This run uses the ASAP7 PDK with modified .lib files. The gates' delay, capacitance and power values were changed, so the results differ from those of the original ASAP7. The other PDK files (.lef, .gds, wire RC) are unchanged.

<file path="config.mk">
export PLATFORM = asap7
export DESIGN_NAME = alu_exec_unit
export DESIGN_NICKNAME = d
export VERILOG_FILES = /design/src/rtl/alu_exec_unit_pkg.sv /design/src/rtl/alu_mul_pipe.sv /design/src/rtl/alu_exec_unit.sv
export SDC_FILE = /design/constraint.sdc
export NUM_CORES = 2
export LEC_CHECK = 0
export ABC_AREA = 1
export BUFFER_PORTS_ARGS = -buffer_cell BUFx2_ASAP7_75t_R
export CAP_MARGIN = 20
export CORE_ASPECT_RATIO = 0.9
export CORE_MARGIN = 1
export CORE_UTILIZATION = 35
export CORNER = TC
export CTS_CLUSTER_DIAMETER = 20
export DETAILED_ROUTE_END_ITERATION = 12
export SETUP_SLACK_MARGIN = 2.0
export SLEW_MARGIN = 10
export SYNTH_ARGS = -nofsm -noshare
export SYNTH_HDL_FRONTEND = slang
export SYNTH_SLANG_ARGS = --single-unit
export TC_NLDM_LIB_FILES = /design/modified/asap7sc7p5t_AO_RVT_TT_nldm_211120.lib /design/modified/asap7sc7p5t_INVBUF_RVT_TT_nldm_220122.lib /design/modified/asap7sc7p5t_OA_RVT_TT_nldm_211120.lib /design/modified/asap7sc7p5t_SIMPLE_RVT_TT_nldm_211120.lib /design/modified/asap7sc7p5t_SEQ_RVT_TT_nldm_220123.lib
</file>
<file path="constraint.sdc">
# times in ps, capacitances in fF
create_clock -name clk -period 1340 [get_ports clk]
set_clock_uncertainty 5 [all_clocks]
set_input_delay 268 -clock clk [delete_from_list [all_inputs] [get_ports clk]]
set_output_delay 268 -clock clk [all_outputs]
set_load 1 [all_outputs]
</file>
<file path="src/rtl/alu_exec_unit_pkg.sv">
// Shared ALU opcode and execute-FSM encodings, also used by the ALU control decoder.
package alu_exec_unit_pkg;

  localparam logic [1:0] ALU_OP_ADD  = 2'b00;
  localparam logic [1:0] ALU_OP_SUB  = 2'b01;
  localparam logic [1:0] ALU_OP_MUL  = 2'b10;
  localparam logic [1:0] ALU_OP_RSVD = 2'b11;

  typedef enum logic [1:0] {
    ST_IDLE = 2'b00,
    ST_MUL  = 2'b01,
    ST_HOLD = 2'b10
  } alu_state_e;

endpackage

</file>
<file path="src/rtl/alu_mul_pipe.sv">
// Pipelined unsigned multiplier: operands captured on start, product emerges
// MUL_LATENCY-1 cycles later so the caller's output register lands at MUL_LATENCY.
module alu_mul_pipe #(
  parameter int unsigned WIDTH       = 32,
  parameter int unsigned MUL_LATENCY = 4
) (
  input  logic             clk,
  input  logic             clear,
  input  logic             start,
  input  logic [WIDTH-1:0] op_a,
  input  logic [WIDTH-1:0] op_b,
  output logic             valid,
  output logic [WIDTH-1:0] product
);

  localparam int unsigned STAGES = MUL_LATENCY - 1;

  logic [WIDTH-1:0]  a_q, b_q;
  logic [WIDTH-1:0]  mul_lo;
  logic [STAGES-1:0] vld_q;

  always_ff @(posedge clk) begin
    if (start) begin
      a_q <= op_a;
      b_q <= op_b;
    end
  end

  always_ff @(posedge clk) begin
    if (clear) begin
      vld_q <= '0;
    end else begin
      vld_q[0] <= start;
      for (int i = 1; i < int'(STAGES); i++) begin
        vld_q[i] <= vld_q[i-1];
      end
    end
  end

  assign mul_lo = a_q * b_q;
  assign valid  = vld_q[STAGES-1];

  if (STAGES == 1) begin : g_direct
    assign product = mul_lo;
  end else begin : g_staged
    // Data stages carry no reset; only the valid chain decides what is live.
    logic [WIDTH-1:0] prod_q [STAGES-1];

    always_ff @(posedge clk) begin
      prod_q[0] <= mul_lo;
      for (int i = 1; i < int'(STAGES) - 1; i++) begin
        prod_q[i] <= prod_q[i-1];
      end
    end

    assign product = prod_q[STAGES-2];
  end

endmodule

</file>
<file path="src/rtl/alu_exec_unit.sv">
// Execute-stage ALU: single-cycle add/sub, pipelined mul, registered result with
// valid/ready handshake, zero flag for branch compare and a destination tag.
module alu_exec_unit
  import alu_exec_unit_pkg::*;
#(
  parameter int unsigned WIDTH       = 32,
  parameter int unsigned MUL_LATENCY = 4,
  parameter int unsigned TAG_W       = 5
) (
  input  logic             clk,
  input  logic             reset,
  input  logic             flush,
  input  logic             in_valid,
  output logic             in_ready,
  input  logic [1:0]       alu_op,
  input  logic             set_nop,
  input  logic [WIDTH-1:0] op_a,
  input  logic [WIDTH-1:0] op_b,
  input  logic [TAG_W-1:0] in_tag,
  output logic             out_valid,
  input  logic             out_ready,
  output logic [WIDTH-1:0] out_result,
  output logic             out_zero,
  output logic [TAG_W-1:0] out_tag,
  output logic             busy
);

  localparam int unsigned     CNT_W    = $clog2(MUL_LATENCY);
  localparam logic [CNT_W-1:0] CNT_LOAD = CNT_W'(MUL_LATENCY - 1);
  localparam logic [CNT_W-1:0] CNT_ONE  = CNT_W'(1);

  alu_state_e       state_q, state_d;
  logic [CNT_W-1:0] cnt_q, cnt_d;
  logic [WIDTH-1:0] result_q, result_d;
  logic [TAG_W-1:0] tag_q, tag_d;

  logic             accept, issue, issue_mul;
  logic             mul_valid, mul_done;
  logic [WIDTH-1:0] mul_product;
  logic [WIDTH-1:0] addsub_res;

  assign in_ready  = !flush && ((state_q == ST_IDLE) || ((state_q == ST_HOLD) && out_ready));
  assign accept    = in_valid && in_ready;
  assign issue     = accept && !set_nop;
  assign issue_mul = issue && (alu_op == ALU_OP_MUL);
  assign mul_done  = (state_q == ST_MUL) && mul_valid && (cnt_q == CNT_ONE);

  always_comb begin
    addsub_res = '0;
    case (alu_op)
      ALU_OP_ADD: addsub_res = op_a + op_b;
      ALU_OP_SUB: addsub_res = op_a + ~op_b + WIDTH'(1);
      default:    addsub_res = '0;
    endcase
  end

  alu_mul_pipe #(
    .WIDTH       (WIDTH),
    .MUL_LATENCY (MUL_LATENCY)
  ) u_mul_pipe (
    .clk     (clk),
    .clear   (reset || flush),
    .start   (issue_mul),
    .op_a    (op_a),
    .op_b    (op_b),
    .valid   (mul_valid),
    .product (mul_product)
  );

  always_comb begin
    state_d  = state_q;
    cnt_d    = cnt_q;
    result_d = result_q;
    tag_d    = tag_q;

    unique case (state_q)
      ST_IDLE: ;
      ST_HOLD: if (out_ready) state_d = ST_IDLE;
      ST_MUL: begin
        cnt_d = cnt_q - CNT_ONE;
        if (mul_done) begin
          state_d  = ST_HOLD;
          result_d = mul_product;
        end
      end
      default: state_d = ST_IDLE;
    endcase

    // New work only arrives in IDLE or in HOLD while the held result drains.
    if (issue) begin
      tag_d = in_tag;
      if (issue_mul) begin
        state_d = ST_MUL;
        cnt_d   = CNT_LOAD;
      end else begin
        state_d  = ST_HOLD;
        result_d = addsub_res;
      end
    end

    if (flush) begin
      state_d = ST_IDLE;
      cnt_d   = '0;
    end
  end

  always_ff @(posedge clk) begin
    if (reset) begin
      state_q  <= ST_IDLE;
      cnt_q    <= '0;
      result_q <= '0;
      tag_q    <= '0;
    end else begin
      state_q  <= state_d;
      cnt_q    <= cnt_d;
      result_q <= result_d;
      tag_q    <= tag_d;
    end
  end

  assign out_valid  = (state_q == ST_HOLD);
  assign out_result = result_q;
  assign out_zero   = (result_q == '0);
  assign out_tag    = tag_q;
  assign busy       = (state_q != ST_IDLE);

endmodule
</file>
<file path="asap7_excerpts/config.mk">
# Excerpt of asap7/config.mk
# A value set with ?= is a default, which the design's own settings replace.
export DONT_USE_CELLS          = *x1p*_ASAP7* *xp*_ASAP7*
export DONT_USE_CELLS          += SDF* ICG*
export IO_PLACER_H             ?= M4
export IO_PLACER_V             ?= M5
export PLACE_DENSITY ?= 0.60
export MIN_ROUTING_LAYER       ?= M2
export MIN_CLK_ROUTING_LAYER   ?= M4
export MAX_ROUTING_LAYER       ?= M7
</file>
<file path="asap7_excerpts/tech.lef">
# Excerpt of asap7/lef/asap7_tech_1x_201209.lef
LAYER M1
  TYPE ROUTING ;
  DIRECTION VERTICAL ;
  PITCH 0.036 ;
  WIDTH 0.018 ;
END M1
LAYER M2
  TYPE ROUTING ;
  DIRECTION HORIZONTAL ;
  WIDTH 0.018 ;
  PITCH 0.045 0.036 ;
END M2
LAYER M3
  TYPE ROUTING ;
  DIRECTION VERTICAL ;
  PITCH 0.036 ;
  WIDTH 0.018 ;
END M3
LAYER M4
  TYPE ROUTING ;
  DIRECTION HORIZONTAL ;
  PITCH 0.048 ;
  WIDTH 0.024 ;
END M4
LAYER M5
  TYPE ROUTING ;
  DIRECTION VERTICAL ;
  PITCH 0.048 ;
  WIDTH 0.024 ;
END M5
LAYER M6
  TYPE ROUTING ;
  DIRECTION HORIZONTAL ;
  PITCH 0.064 ;
  WIDTH 0.032 ;
END M6
LAYER M7
  TYPE ROUTING ;
  DIRECTION VERTICAL ;
  PITCH 0.064 ;
  WIDTH 0.032 ;
  TYPE ROUTING ;
  DIRECTION VERTICAL ;
END M7
# Excerpt of asap7/lef/asap7sc7p5t_28_R_1x_220121a.lef
SITE asap7sc7p5t
  CLASS CORE ;
  SIZE 0.054 BY 0.270 ;
END asap7sc7p5t
</file>
<file path="asap7_excerpts/setRC.tcl">
# Excerpt of asap7/setRC.tcl
# kohm/um and fF/um, for estimates until the routed wires are extracted.
set_layer_rc -layer M2 -resistance 4.62311E-02 -capacitance 1.84542E-01
set_layer_rc -layer M3 -resistance 3.63251E-02 -capacitance 1.53955E-01
set_layer_rc -layer M4 -resistance 2.03083E-02 -capacitance 1.89434E-01
set_layer_rc -layer M5 -resistance 1.93005E-02 -capacitance 1.71593E-01
set_layer_rc -layer M6 -resistance 1.18619E-02 -capacitance 1.76146E-01
set_layer_rc -layer M7 -resistance 1.25311E-02 -capacitance 1.47030E-01
set_wire_rc -signal -resistance 3.23151E-02 -capacitance 1.73323E-01
set_wire_rc -clock -resistance 5.13971E-02 -capacitance 1.44549E-01
</file>
<file path="asap7_excerpts/modified/cells.lib">
/* modified .lib (not the original values) */
/* An excerpt, not the whole library; the values are the modified ones that the flow read. Cells:
   for some kinds of gate, the type with the most instances after synthesis. Some cells of the worst
   setup path after synthesis are included. Some of that path's arcs have their delay table, with
   only the index points near the path's slews and loads. Where several tables fit an arc's edges,
   the slowest sets its delay; tables that set no delay on this path are left out. The other tables
   are samples, cut to their first index points. Units and nominal conditions, the same in each
   file, are given once. Everything else is left out. */
/* /design/modified/asap7sc7p5t_AO_RVT_TT_nldm_211120.lib (modified) */
library (asap7sc7p5t_AO_RVT_TT_nldm_211120) {
  delay_model : table_lookup;
  capacitive_load_unit (1,ff);
  leakage_power_unit : "1pW";
  time_unit : "1ps";
  voltage_unit : "1V";
  nom_voltage : 0.7;
  lu_table_template (delay_template_7x7_x1) {
    variable_1 : input_net_transition;
    variable_2 : total_output_net_capacitance;
  }
  cell (AO21x1_ASAP7_75t_R) {
    area : 0.08748;
    leakage_power () {
      value : 58.2398;
    }
    pin (Y) {
      direction : output;
      function : "(A1 * A2) + (B)";
      max_capacitance : 46.08;
      timing () {
        related_pin : "A1";
        timing_sense : positive_unate;
        timing_type : combinational;
        cell_rise (delay_template_7x7_x1) {
          index_1 ("5, 10, 20");
          index_2 ("0.72, 1.44, 2.88");
          values ( \
            "16.8285, 20.1315, 26.1334", \
            "17.9467, 21.2481, 27.2445", \
            "20.0007, 23.3056, 29.3142" \
          );
        }
      }
    }
    pin (A1) {
      direction : input;
      capacitance : 0.511543;
    }
    pin (A2) {
      direction : input;
      capacitance : 0.524418;
    }
    pin (B) {
      direction : input;
      capacitance : 0.525078;
    }
  }
}
/* /design/modified/asap7sc7p5t_INVBUF_RVT_TT_nldm_220122.lib (modified) */
library (asap7sc7p5t_INVBUF_RVT_TT_nldm_211120) {
  lu_table_template (delay_template_7x7_x1) {
    variable_1 : input_net_transition;
    variable_2 : total_output_net_capacitance;
  }
  cell (BUFx2_ASAP7_75t_R) {
    area : 0.0729;
    leakage_power () {
      value : 96.8625;
    }
    pin (Y) {
      direction : output;
      function : "A";
      max_capacitance : 92.16;
      timing () {
        related_pin : "A";
        timing_sense : positive_unate;
        timing_type : combinational;
        cell_rise (delay_template_7x7_x1) {
          index_1 ("20, 40");
          index_2 ("2.88, 5.76, 11.52, 23.04");
          values ( \
            "21.4326, 26.4895, 36.1535, 55.3702", \
            "26.0736, 31.1832, 40.8886, 60.056" \
          );
        }
      }
    }
    pin (A) {
      direction : input;
      capacitance : 0.635792;
    }
  }
  cell (INVx1_ASAP7_75t_R) {
    area : 0.04374;
    leakage_power () {
      value : 29.6721;
    }
    pin (Y) {
      direction : output;
      function : "!A";
      max_capacitance : 46.08;
      timing () {
        related_pin : "A";
        timing_sense : negative_unate;
        timing_type : combinational;
        cell_rise (delay_template_7x7_x1) {
          index_1 ("40, 80");
          index_2 ("0.72, 1.44, 2.88");
          values ( \
            "13.6502, 18.0078, 24.5654", \
            "18.3429, 24.4673, 33.7044" \
          );
        }
      }
    }
    pin (A) {
      direction : input;
      capacitance : 0.533138;
    }
  }
}
/* /design/modified/asap7sc7p5t_OA_RVT_TT_nldm_211120.lib (modified) */
library (asap7sc7p5t_OA_RVT_TT_nldm_211120) {
  lu_table_template (delay_template_7x7_x1) {
    variable_1 : input_net_transition;
    variable_2 : total_output_net_capacitance;
  }
  cell (OAI21x1_ASAP7_75t_R) {
    area : 0.11664;
    leakage_power () {
      value : 51.8315;
    }
    pin (Y) {
      direction : output;
      function : "(!A1 * !A2) + (!B)";
      max_capacitance : 46.08;
      timing () {
        related_pin : "A1";
        timing_sense : negative_unate;
        timing_type : combinational;
        cell_rise (delay_template_7x7_x1) {
          index_1 ("5, 10, 20");
          index_2 ("0.72, 1.44, 2.88, 5.76");
          values ( \
            "7.43875, 9.49061, 13.5628, 21.6179", \
            "8.53099, 10.6034, 14.7013, 22.7305", \
            "10.7965, 12.9766, 17.0887, 25.1074" \
          );
        }
      }
    }
    pin (A1) {
      direction : input;
      capacitance : 1.07903;
    }
    pin (A2) {
      direction : input;
      capacitance : 0.923922;
    }
    pin (B) {
      direction : input;
      capacitance : 1.21317;
    }
  }
}
/* /design/modified/asap7sc7p5t_SIMPLE_RVT_TT_nldm_211120.lib (modified) */
library (asap7sc7p5t_SIMPLE_RVT_TT_nldm_211120) {
  lu_table_template (delay_template_7x7_x1) {
    variable_1 : input_net_transition;
    variable_2 : total_output_net_capacitance;
  }
  power_lut_template (power_template_7x7_x1) {
    variable_1 : input_transition_time;
    variable_2 : total_output_net_capacitance;
  }
  cell (AND2x2_ASAP7_75t_R) {
    area : 0.08748;
    leakage_power () {
      value : 80.8844;
    }
    pin (Y) {
      direction : output;
      function : "(A * B)";
      max_capacitance : 92.16;
      timing () {
        related_pin : "B";
        timing_sense : positive_unate;
        timing_type : combinational;
        cell_rise (delay_template_7x7_x1) {
          index_1 ("10, 20");
          index_2 ("1.44, 2.88");
          values ( \
            "24.6191, 28.8375", \
            "28.1854, 32.3726" \
          );
        }
      }
    }
    pin (A) {
      direction : input;
      capacitance : 0.420494;
    }
    pin (B) {
      direction : input;
      capacitance : 0.4579;
    }
  }
  cell (FAx1_ASAP7_75t_R) {
    area : 0.20412;
    leakage_power () {
      value : 76.388;
    }
    pin (CON) {
      direction : output;
      function : "(!A * !B) + (!A * !CI) + (!B * !CI)";
      max_capacitance : 46.08;
      internal_power () {
        related_pin : "CI";
        when : "(!A * B)";
        rise_power (power_template_7x7_x1) {
          index_1 ("5, 10, 20");
          index_2 ("0.72, 1.44, 2.88");
          values ( \
            "0.147461, 0.148034, 0.148576", \
            "0.146418, 0.146922, 0.147589", \
            "0.143235, 0.144764, 0.14571" \
          );
        }
      }
    }
    pin (SN) {
      direction : output;
      function : "(A * B * !CI) + (A * !B * CI) + (!A * B * CI) + (!A * !B * !CI)";
      max_capacitance : 46.08;
      timing () {
        related_pin : "A";
        timing_sense : positive_unate;
        timing_type : combinational;
        when : "(B * !CI)";
        cell_fall (delay_template_7x7_x1) {
          index_1 ("20, 40, 80");
          index_2 ("1.44, 2.88, 5.76");
          values ( \
            "77.6211, 115.24, 190.089", \
            "84.8403, 122.662, 197.569", \
            "97.7299, 136.76, 212.12" \
          );
        }
      }
      timing () {
        related_pin : "A";
        timing_sense : non_unate;
        timing_type : combinational;
        cell_fall (delay_template_7x7_x1) {
          index_1 ("10, 20, 40");
          index_2 ("1.44, 2.88, 5.76");
          values ( \
            "73.633, 111.193, 186.003", \
            "77.6211, 115.24, 190.089", \
            "84.8403, 122.662, 197.569" \
          );
        }
      }
    }
    pin (A) {
      direction : input;
      capacitance : 2.22889;
    }
    pin (B) {
      direction : input;
      capacitance : 2.43599;
    }
    pin (CI) {
      direction : input;
      capacitance : 1.82324;
    }
  }
  cell (NAND2x1_ASAP7_75t_R) {
    area : 0.08748;
    leakage_power () {
      value : 52.9166;
    }
    pin (Y) {
      direction : output;
      function : "(!A) + (!B)";
      max_capacitance : 46.08;
      timing () {
        related_pin : "A";
        timing_sense : negative_unate;
        timing_type : combinational;
        cell_rise (delay_template_7x7_x1) {
          index_1 ("5, 10, 20");
          index_2 ("0.72, 1.44");
          values ( \
            "9.33939, 12.0072", \
            "10.8833, 13.6386", \
            "14.1756, 16.879" \
          );
        }
      }
    }
    pin (A) {
      direction : input;
      capacitance : 1.0694;
    }
    pin (B) {
      direction : input;
      capacitance : 1.06956;
    }
  }
  cell (NOR2x1_ASAP7_75t_R) {
    area : 0.08748;
    leakage_power () {
      value : 51.6996;
    }
    pin (Y) {
      direction : output;
      function : "(!A * !B)";
      max_capacitance : 46.08;
      timing () {
        related_pin : "A";
        timing_sense : negative_unate;
        timing_type : combinational;
        cell_fall (delay_template_7x7_x1) {
          index_1 ("20, 40");
          index_2 ("1.44, 2.88");
          values ( \
            "13.6342, 17.6767", \
            "18.2516, 23.2939" \
          );
        }
      }
      internal_power () {
        related_pin : "B";
        rise_power (power_template_7x7_x1) {
          index_1 ("5, 10, 20");
          index_2 ("0.72, 1.44, 2.88");
          values ( \
            "0.159657, 0.162786, 0.165034", \
            "0.154595, 0.15941, 0.160745", \
            "0.151119, 0.153685, 0.156535" \
          );
        }
      }
    }
    pin (A) {
      direction : input;
      capacitance : 0.851156;
    }
    pin (B) {
      direction : input;
      capacitance : 0.864603;
    }
  }
  cell (OR2x2_ASAP7_75t_R) {
    area : 0.08748;
    leakage_power () {
      value : 55.5688;
    }
    pin (Y) {
      direction : output;
      function : "(A) + (B)";
      max_capacitance : 92.16;
      timing () {
        related_pin : "A";
        timing_sense : positive_unate;
        timing_type : combinational;
        cell_rise (delay_template_7x7_x1) {
          index_1 ("5, 10, 20");
          index_2 ("1.44, 2.88");
          values ( \
            "13.4569, 15.9106", \
            "14.74, 17.2053", \
            "17.1891, 19.6227" \
          );
        }
      }
    }
    pin (A) {
      direction : input;
      capacitance : 0.511784;
    }
    pin (B) {
      direction : input;
      capacitance : 0.525972;
    }
  }
  cell (XNOR2x1_ASAP7_75t_R) {
    area : 0.17496;
    pin (Y) {
      direction : output;
      function : "(A * B) + (!A * !B)";
      max_capacitance : 46.08;
      timing () {
        related_pin : "B";
        timing_sense : positive_unate;
        timing_type : combinational;
        when : "A";
        cell_rise (delay_template_7x7_x1) {
          index_1 ("5, 10, 20, 40");
          index_2 ("0.72, 1.44");
          values ( \
            "17.8165, 19.7299", \
            "18.8701, 20.7819", \
            "21.0025, 22.8689", \
            "24.4367, 26.385" \
          );
        }
      }
    }
    pin (A) {
      direction : input;
      capacitance : 1.7323;
    }
    pin (B) {
      direction : input;
      capacitance : 1.72864;
    }
  }
  cell (XOR2x2_ASAP7_75t_R) {
    area : 0.16038;
    leakage_power () {
      value : 148.363;
    }
    pin (Y) {
      direction : output;
      function : "(A * !B) + (!A * B)";
      max_capacitance : 92.16;
    }
    pin (A) {
      direction : input;
      capacitance : 1.04975;
    }
    pin (B) {
      direction : input;
      capacitance : 1.10812;
    }
  }
}
/* /design/modified/asap7sc7p5t_SEQ_RVT_TT_nldm_220123.lib (modified) */
library (asap7sc7p5t_SEQ_RVT_TT_nldm_220123) {
  lu_table_template (delay_template_7x7) {
    variable_1 : input_net_transition;
    variable_2 : total_output_net_capacitance;
  }
  power_lut_template (passive_power_template_7x1) {
    variable_1 : input_transition_time;
  }
  cell (DFFHQNx1_ASAP7_75t_R) {
    area : 0.2916;
    leakage_power () {
      value : 121.761;
    }
    pin (QN) {
      direction : output;
      function : "IQN";
      max_capacitance : 46.08;
      timing () {
        related_pin : "CLK";
        timing_sense : non_unate;
        timing_type : rising_edge;
        cell_rise (delay_template_7x7) {
          index_1 ("5, 10");
          index_2 ("2.88, 5.76");
          values ( \
            "53.7254, 65.7023", \
            "55.285, 67.2602" \
          );
        }
      }
    }
    pin (CLK) {
      direction : input;
      capacitance : 0.474736;
      internal_power () {
        when : "(!D * !QN)";
        fall_power (passive_power_template_7x1) {
          index_1 ("5, 10, 20");
          values ( \
            "0.585314, 0.581813, 0.575796" \
          );
        }
      }
    }
    pin (D) {
      direction : input;
      capacitance : 0.558822;
    }
    ff (IQN,IQNN) {
      clocked_on : "CLK";
      next_state : "!D";
    }
  }
}
</file>
(results with the modified .lib)
# Use of the excerpt's cells after synthesis
# lib_cell count total_area_um2
set synth_cell_usage {}
lappend synth_cell_usage {INVx1 1035 45.271}
lappend synth_cell_usage {NOR2x1 794 69.459}
lappend synth_cell_usage {FAx1 398 81.240}
lappend synth_cell_usage {AO21x1 211 18.458}
lappend synth_cell_usage {XOR2x2 206 33.038}
lappend synth_cell_usage {DFFHQNx1 172 50.155}
lappend synth_cell_usage {BUFx2 147 10.716}
lappend synth_cell_usage {OAI21x1 123 14.347}
lappend synth_cell_usage {NAND2x1 97 8.486}
lappend synth_cell_usage {AND2x2 65 5.686}
lappend synth_cell_usage {OR2x2 33 2.887}
lappend synth_cell_usage {XNOR2x1 1 0.175}
lappend synth_cell_usage {{types not in the excerpt (24)} 295 34.263}
lappend synth_cell_usage {total 3577 374.181}

# Cell delays on the worst setup path before layout
# OpenSTA, ideal clock, no wires.
dict set report synth_path_start {
  path_type {register -> register}
  launch_clk_at_ps 0.0
}
# lib_cell pins edge_in_out input_slew_ps fanout output_load_fF arc_delay_ps
set synth_arcs {}
lappend synth_arcs {DFFHQNx1 {CLK to QN} {rise to rise} 0.0 5 3.44 54.5}
lappend synth_arcs {BUFx2 {A to Y} {rise to rise} 37.6 10 8.19 34.7}
lappend synth_arcs {NOR2x1 {A to Y} {rise to fall} 33.4 1 2.23 19.3}
lappend synth_arcs {FAx1 {A to SN} {fall to fall} 21.0 1 2.23 98.6}
lappend synth_arcs {FAx1 {A to CON} {fall to rise} 72.7 1 0.96 52.2}
lappend synth_arcs {FAx1 {CON to SN} {rise to fall} 66.5 1 0.53 28.3}
lappend synth_arcs {INVx1 {A to Y} {fall to rise} 50.3 1 2.22 23.6}
lappend synth_arcs {FAx1 {A to SN} {rise to rise} 27.7 1 2.43 98.9}
lappend synth_arcs {FAx1 {B to SN} {rise to fall} 113.8 1 2.23 135.5}
lappend synth_arcs {FAx1 {A to CON} {fall to rise} 89.7 1 1.11 58.2}
lappend synth_arcs {FAx1 {CON to SN} {rise to fall} 73.8 1 0.53 29.6}
lappend synth_arcs {INVx1 {A to Y} {fall to rise} 52.1 1 2.22 24.0}
lappend synth_arcs {FAx1 {A to CON} {rise to fall} 28.1 1 1.10 31.5}
lappend synth_arcs {FAx1 {CON to SN} {fall to rise} 61.4 1 0.53 32.9}
lappend synth_arcs {INVx1 {A to Y} {rise to fall} 57.9 1 2.23 21.6}
lappend synth_arcs {FAx1 {A to CON} {fall to rise} 24.3 1 0.96 37.5}
lappend synth_arcs {FAx1 {CON to SN} {rise to fall} 66.6 1 0.53 28.3}
lappend synth_arcs {INVx1 {A to Y} {fall to rise} 46.7 1 2.22 22.9}
lappend synth_arcs {FAx1 {A to SN} {rise to fall} 26.9 2 2.33 103.4}
lappend synth_arcs {XNOR2x2 {B to Y} {fall to rise} 87.2 3 2.60 44.2}
lappend synth_arcs {AND3x1 {B to Y} {rise to rise} 18.3 2 0.98 32.0}
lappend synth_arcs {AND2x2 {B to Y} {rise to rise} 17.6 1 0.53 24.7}
lappend synth_arcs {INVx1 {A to Y} {rise to fall} 9.4 1 1.06 7.6}
lappend synth_arcs {OAI21x1 {A1 to Y} {fall to rise} 8.5 1 1.72 11.1}
lappend synth_arcs {XNOR2x1 {B to Y} {rise to rise} 16.3 1 0.56 19.8}
dict set report synth_path_end {
  arrival_ps 1074.7
  t_required_ps 1316.6
  path_slack_ps 241.9
}

(results with the modified .lib)
==> metrics.md <==
| Metric | Value |
|---|---|
| Gr ovfl total | 0 |
| Clock-pin slew on the worst setup and hold paths | 12 ps |
| TritonCTS clock tree | done |
| Min-Delay Path Class | register to register |
| Nets | a little over 4000 |
| Mapped Area | 374 sq um |
| Slew Limit Headroom | 11.0% |
| Final min period | roughly 1200 ps |
| Share of post-route cells with drive strength above 1 | approximately 17% |
| Largest family of logic cells by synthesized area | simple AND/OR/NAND/NOR gates |
| Syn nets | 4052 |
| Compound-Gate Fraction of Synth Area | ~14% |
| Slew Limit Fails | 0 |
| Syn-to-layout area delta | 4.90% |
| Placer Congestion | ~0.6 |
| Critical path fanouts, max | 15 |
| CP arrival | 1239 ps |
| Final cycle utilization of the critical path | 88.8% |
| RR Startpoint | u_mul_pipe.b_q[7]$_DFFE_PP_ |
| RSZ-0062 raised after global routing | no |
| Worst R2R End | u_mul_pipe.g_staged.prod_q[0][31]$_DFF_P_ |
| Slew at the pin with the worst max-slew slack | 285 ps |
| Worst setup SP type | register |
| First-pass GRT wire length | 13800 um |
| Yosys warnings | 1 |
| Setup Viol. Count Final | 0 |
| Core Util, Final | approximately 37% |
| FF-to-FF path depth | 20 |
| Die H | about 33 um |
| FMAX | 840 MHz |
| Adder-cell share of the synthesized area | between 20% and 30% |
| Final WL | 9090 um |
| Via count | 25904 |
| # IOs | about 120 |
| Final TNS setup | 0 ps |
| XOR/XNOR Fraction of Synth Area | between 10% and 20% |
| Starting Density | 35.3% |
| Die width | between 30 and 40 um |
| R2R setup slack | 150 ps |
| Worst skew pair latency | 77 ps |
| Core area | between 1000 and 1500 sq um |
| CTS Sinks | 172 |
| Largest net degree at the start of global routing | ~110 |
| Post_cts resized | 0 |
| Syn_area_per_cell | approximately 0.10 sq um |
| Cts hold-fix bufs | 0 |
| Die area | 1200 sq um |
| Vias in the first global route | between 20000 and 25000 |
| WL/cell | approximately 2.3 um |
| Outcome | finished clean |
| Max Buffers Root-to-Sink | 2 |
| Endpoint type of the worst setup path | register |
| Diode count | 0 |
| Final count of hold timing violations | 0 |
| Worst hold path cell count | 1 |
| Post-synthesis simple-gate area fraction | 25.0% |
| Min-Delay Endpoint | u_mul_pipe.g_staged.prod_q[0][59]$_DFF_P_ |
| Main synth FF type | DFFHQNx1 |
| DRT iter0 DRCs | about 570 |
| DR DRC count | 0 |
| Rows | 114 |
| H-tree Lvls | 4 |
| Seq cells post-synth | ~170 |
| Post-CTS Setup Inserts | 0 |
| Wl on M2 | roughly 3700 um |
| Post-route ant nets | 0 |
| Req. time, crit path | between 1000 and 1500 ps |
| WL M4 | ~1200 um |
| Asr flop ratio synth | 0% |
| Unique masters post-synth | 36 |
| Cells after Synth | roughly 3600 |
| IO Port Bufs | 117 |
| Post-synthesis sequential area ratio | 13.4% |
| DR pass1 iterations | 4 |
| GRT Total Usage | 9.31% |
| Num CTS Buffers | 17 |
| Root buffer cell | BUFx8 |
| Max Cap Viol | 0 |
| M3 WL post-DR | 4080 um |
| DP Wirelength | 7750 um |
| Top sig layer | M5 |
| Type of the worst setup path | register to register |
| Routed vias/inst | around 6.6 |
| Worst Hold Launch | u_mul_pipe.g_staged.prod_q[0][27]$_DFF_P_ |
-- placed cells by master, fill, tap and decap left out, drive strengths merged --
master   Yosys  final
DFFHQN     172    172
OR2         33     33
NOR3         3      3
AND5         4      4
AOI21       81     81
XOR2       207    207
AO221        4      4
AOI211       1      1
AND3        21     21
XNOR2       32     32
AND4         5      5
CKINVDC      0      7
FA         398    398
OR3         26     26
AND2        67     67
AOI22        1      1
NOR2       801    801
OR4          1      1
OAI21      123    123
AO22         5      5
OA211        8      8
NAND2       97     97
BUF        150    179
AO32        14     14
INV       1043   1046
MAJ          7      7
OAI22        3      3
OA21        56     56
AOI221       3      3
AO21       211    211
-- cell usage after synthesis (3+ instances only) --
master | number | area, sq um
AND2x2 | 65 | 5.69
AND3x1 | 21 | 1.84
AND4x1 | 5 | 0.510
AND5x1 | 4 | 0.467
AO21x1 | 211 | 18.5
AO221x1 | 4 | 0.583
AO22x1 | 5 | 0.656
AO32x1 | 14 | 1.63
AOI21x1 | 81 | 9.45
AOI221x1 | 3 | 0.612
BUFx2 | 147 | 10.7
DFFHQNx1 | 172 | 50.2
FAx1 | 398 | 81.2
INVx1 | 1035 | 45.3
INVx2 | 8 | 0.467
MAJx2 | 7 | 0.919
NAND2x1 | 97 | 8.49
NOR2x1 | 794 | 69.5
NOR2x2 | 7 | 1.02
NOR3x1 | 3 | 0.481
OA211x2 | 8 | 0.933
OA21x2 | 56 | 5.72
OAI21x1 | 123 | 14.3
OAI22x1 | 3 | 0.437
OR2x2 | 33 | 2.89
OR3x1 | 26 | 2.27
XNOR2x2 | 31 | 4.97
XOR2x2 | 206 | 33.0
-- layout make-up --
type	count	area, sq um
timing repair buffer	157	12.2
sequential	172	50.2
tap	286	8.34
clock inverter	10	2.52
clock buffer	22	6.39
multi-input combinational	2212	267
inverter	1043	45.7
fill	5407	666
-- metrics by stage --
step	cell area (sq um)	hold slack, ps	std cells	worst slack [ps]
after floorplan	374	31.9	3577	242
after global placement	384	32.5	3870	165
after detailed placement	384	32.1	3870	154
after CTS	393	18.9	3902	139
after global routing	393	25.1	3902	86.5
final	393	21.7	3902	150
-- critical path, stage by stage, from the launching register on --
cell      delay (ps)
DFFHQNx1         102
NOR2x1            30
FAx1              73
INVx1             21
FAx1             106
FAx1             142
FAx1             101
INVx1             28
FAx1             105
FAx1             105
INVx1             27
FAx1              70
INVx1             23
FAx1              72
BUFx3             29
XNOR2x2           32
AND3x1            33
AND2x2            25
INVx1              8
OAI21x1           11
XNOR2x1           20
-- state kept, by name (all words and copies together), names as in the netlist --
name                        count
out_tag                         5
u_mul_pipe.a_q                 32
out_result                     32
u_mul_pipe.vld_q                3
state_q                         2
u_mul_pipe.b_q                 32
cnt_q                           2
u_mul_pipe.g_staged.prod_q     64
-- per-layer routing --
metal / vias to the layer above / global-route usage [%]
M1: 9456 / -
M5: 0 / 0.856
M4: 127 / 3.16
M6: 0 / 0
M7: - / 0
M2: 14803 / 24.5
M3: 1518 / 17.1
-- worst max-delay path by stage --
stage / startpoint / end / slack [ps]
global route: u_mul_pipe.b_q[20]$_DFFE_PP_ / u_mul_pipe.g_staged.prod_q[0][30]$_DFF_P_ / 87
floorplan: u_mul_pipe.a_q[9]$_DFFE_PP_ / u_mul_pipe.g_staged.prod_q[0][31]$_DFF_P_ / 242
CTS: u_mul_pipe.b_q[20]$_DFFE_PP_ / u_mul_pipe.g_staged.prod_q[0][31]$_DFF_P_ / 139
detailed placement: u_mul_pipe.b_q[20]$_DFFE_PP_ / u_mul_pipe.g_staged.prod_q[0][31]$_DFF_P_ / 154
global placement: u_mul_pipe.b_q[20]$_DFFE_PP_ / u_mul_pipe.g_staged.prod_q[0][30]$_DFF_P_ / 165
finish: u_mul_pipe.b_q[7]$_DFFE_PP_ / u_mul_pipe.g_staged.prod_q[0][31]$_DFF_P_ / 150
-- logic make-up after synthesis --
logic type | after synthesis
buf+inv | 1193
compound gates | 510
flops | 172
xor+xnor | 239
fa+ha+maj | 405
simple gates | 1058
Power is not shown: default switching activity piles up to over one toggle a cycle in this logic, so the estimate is an artifact.
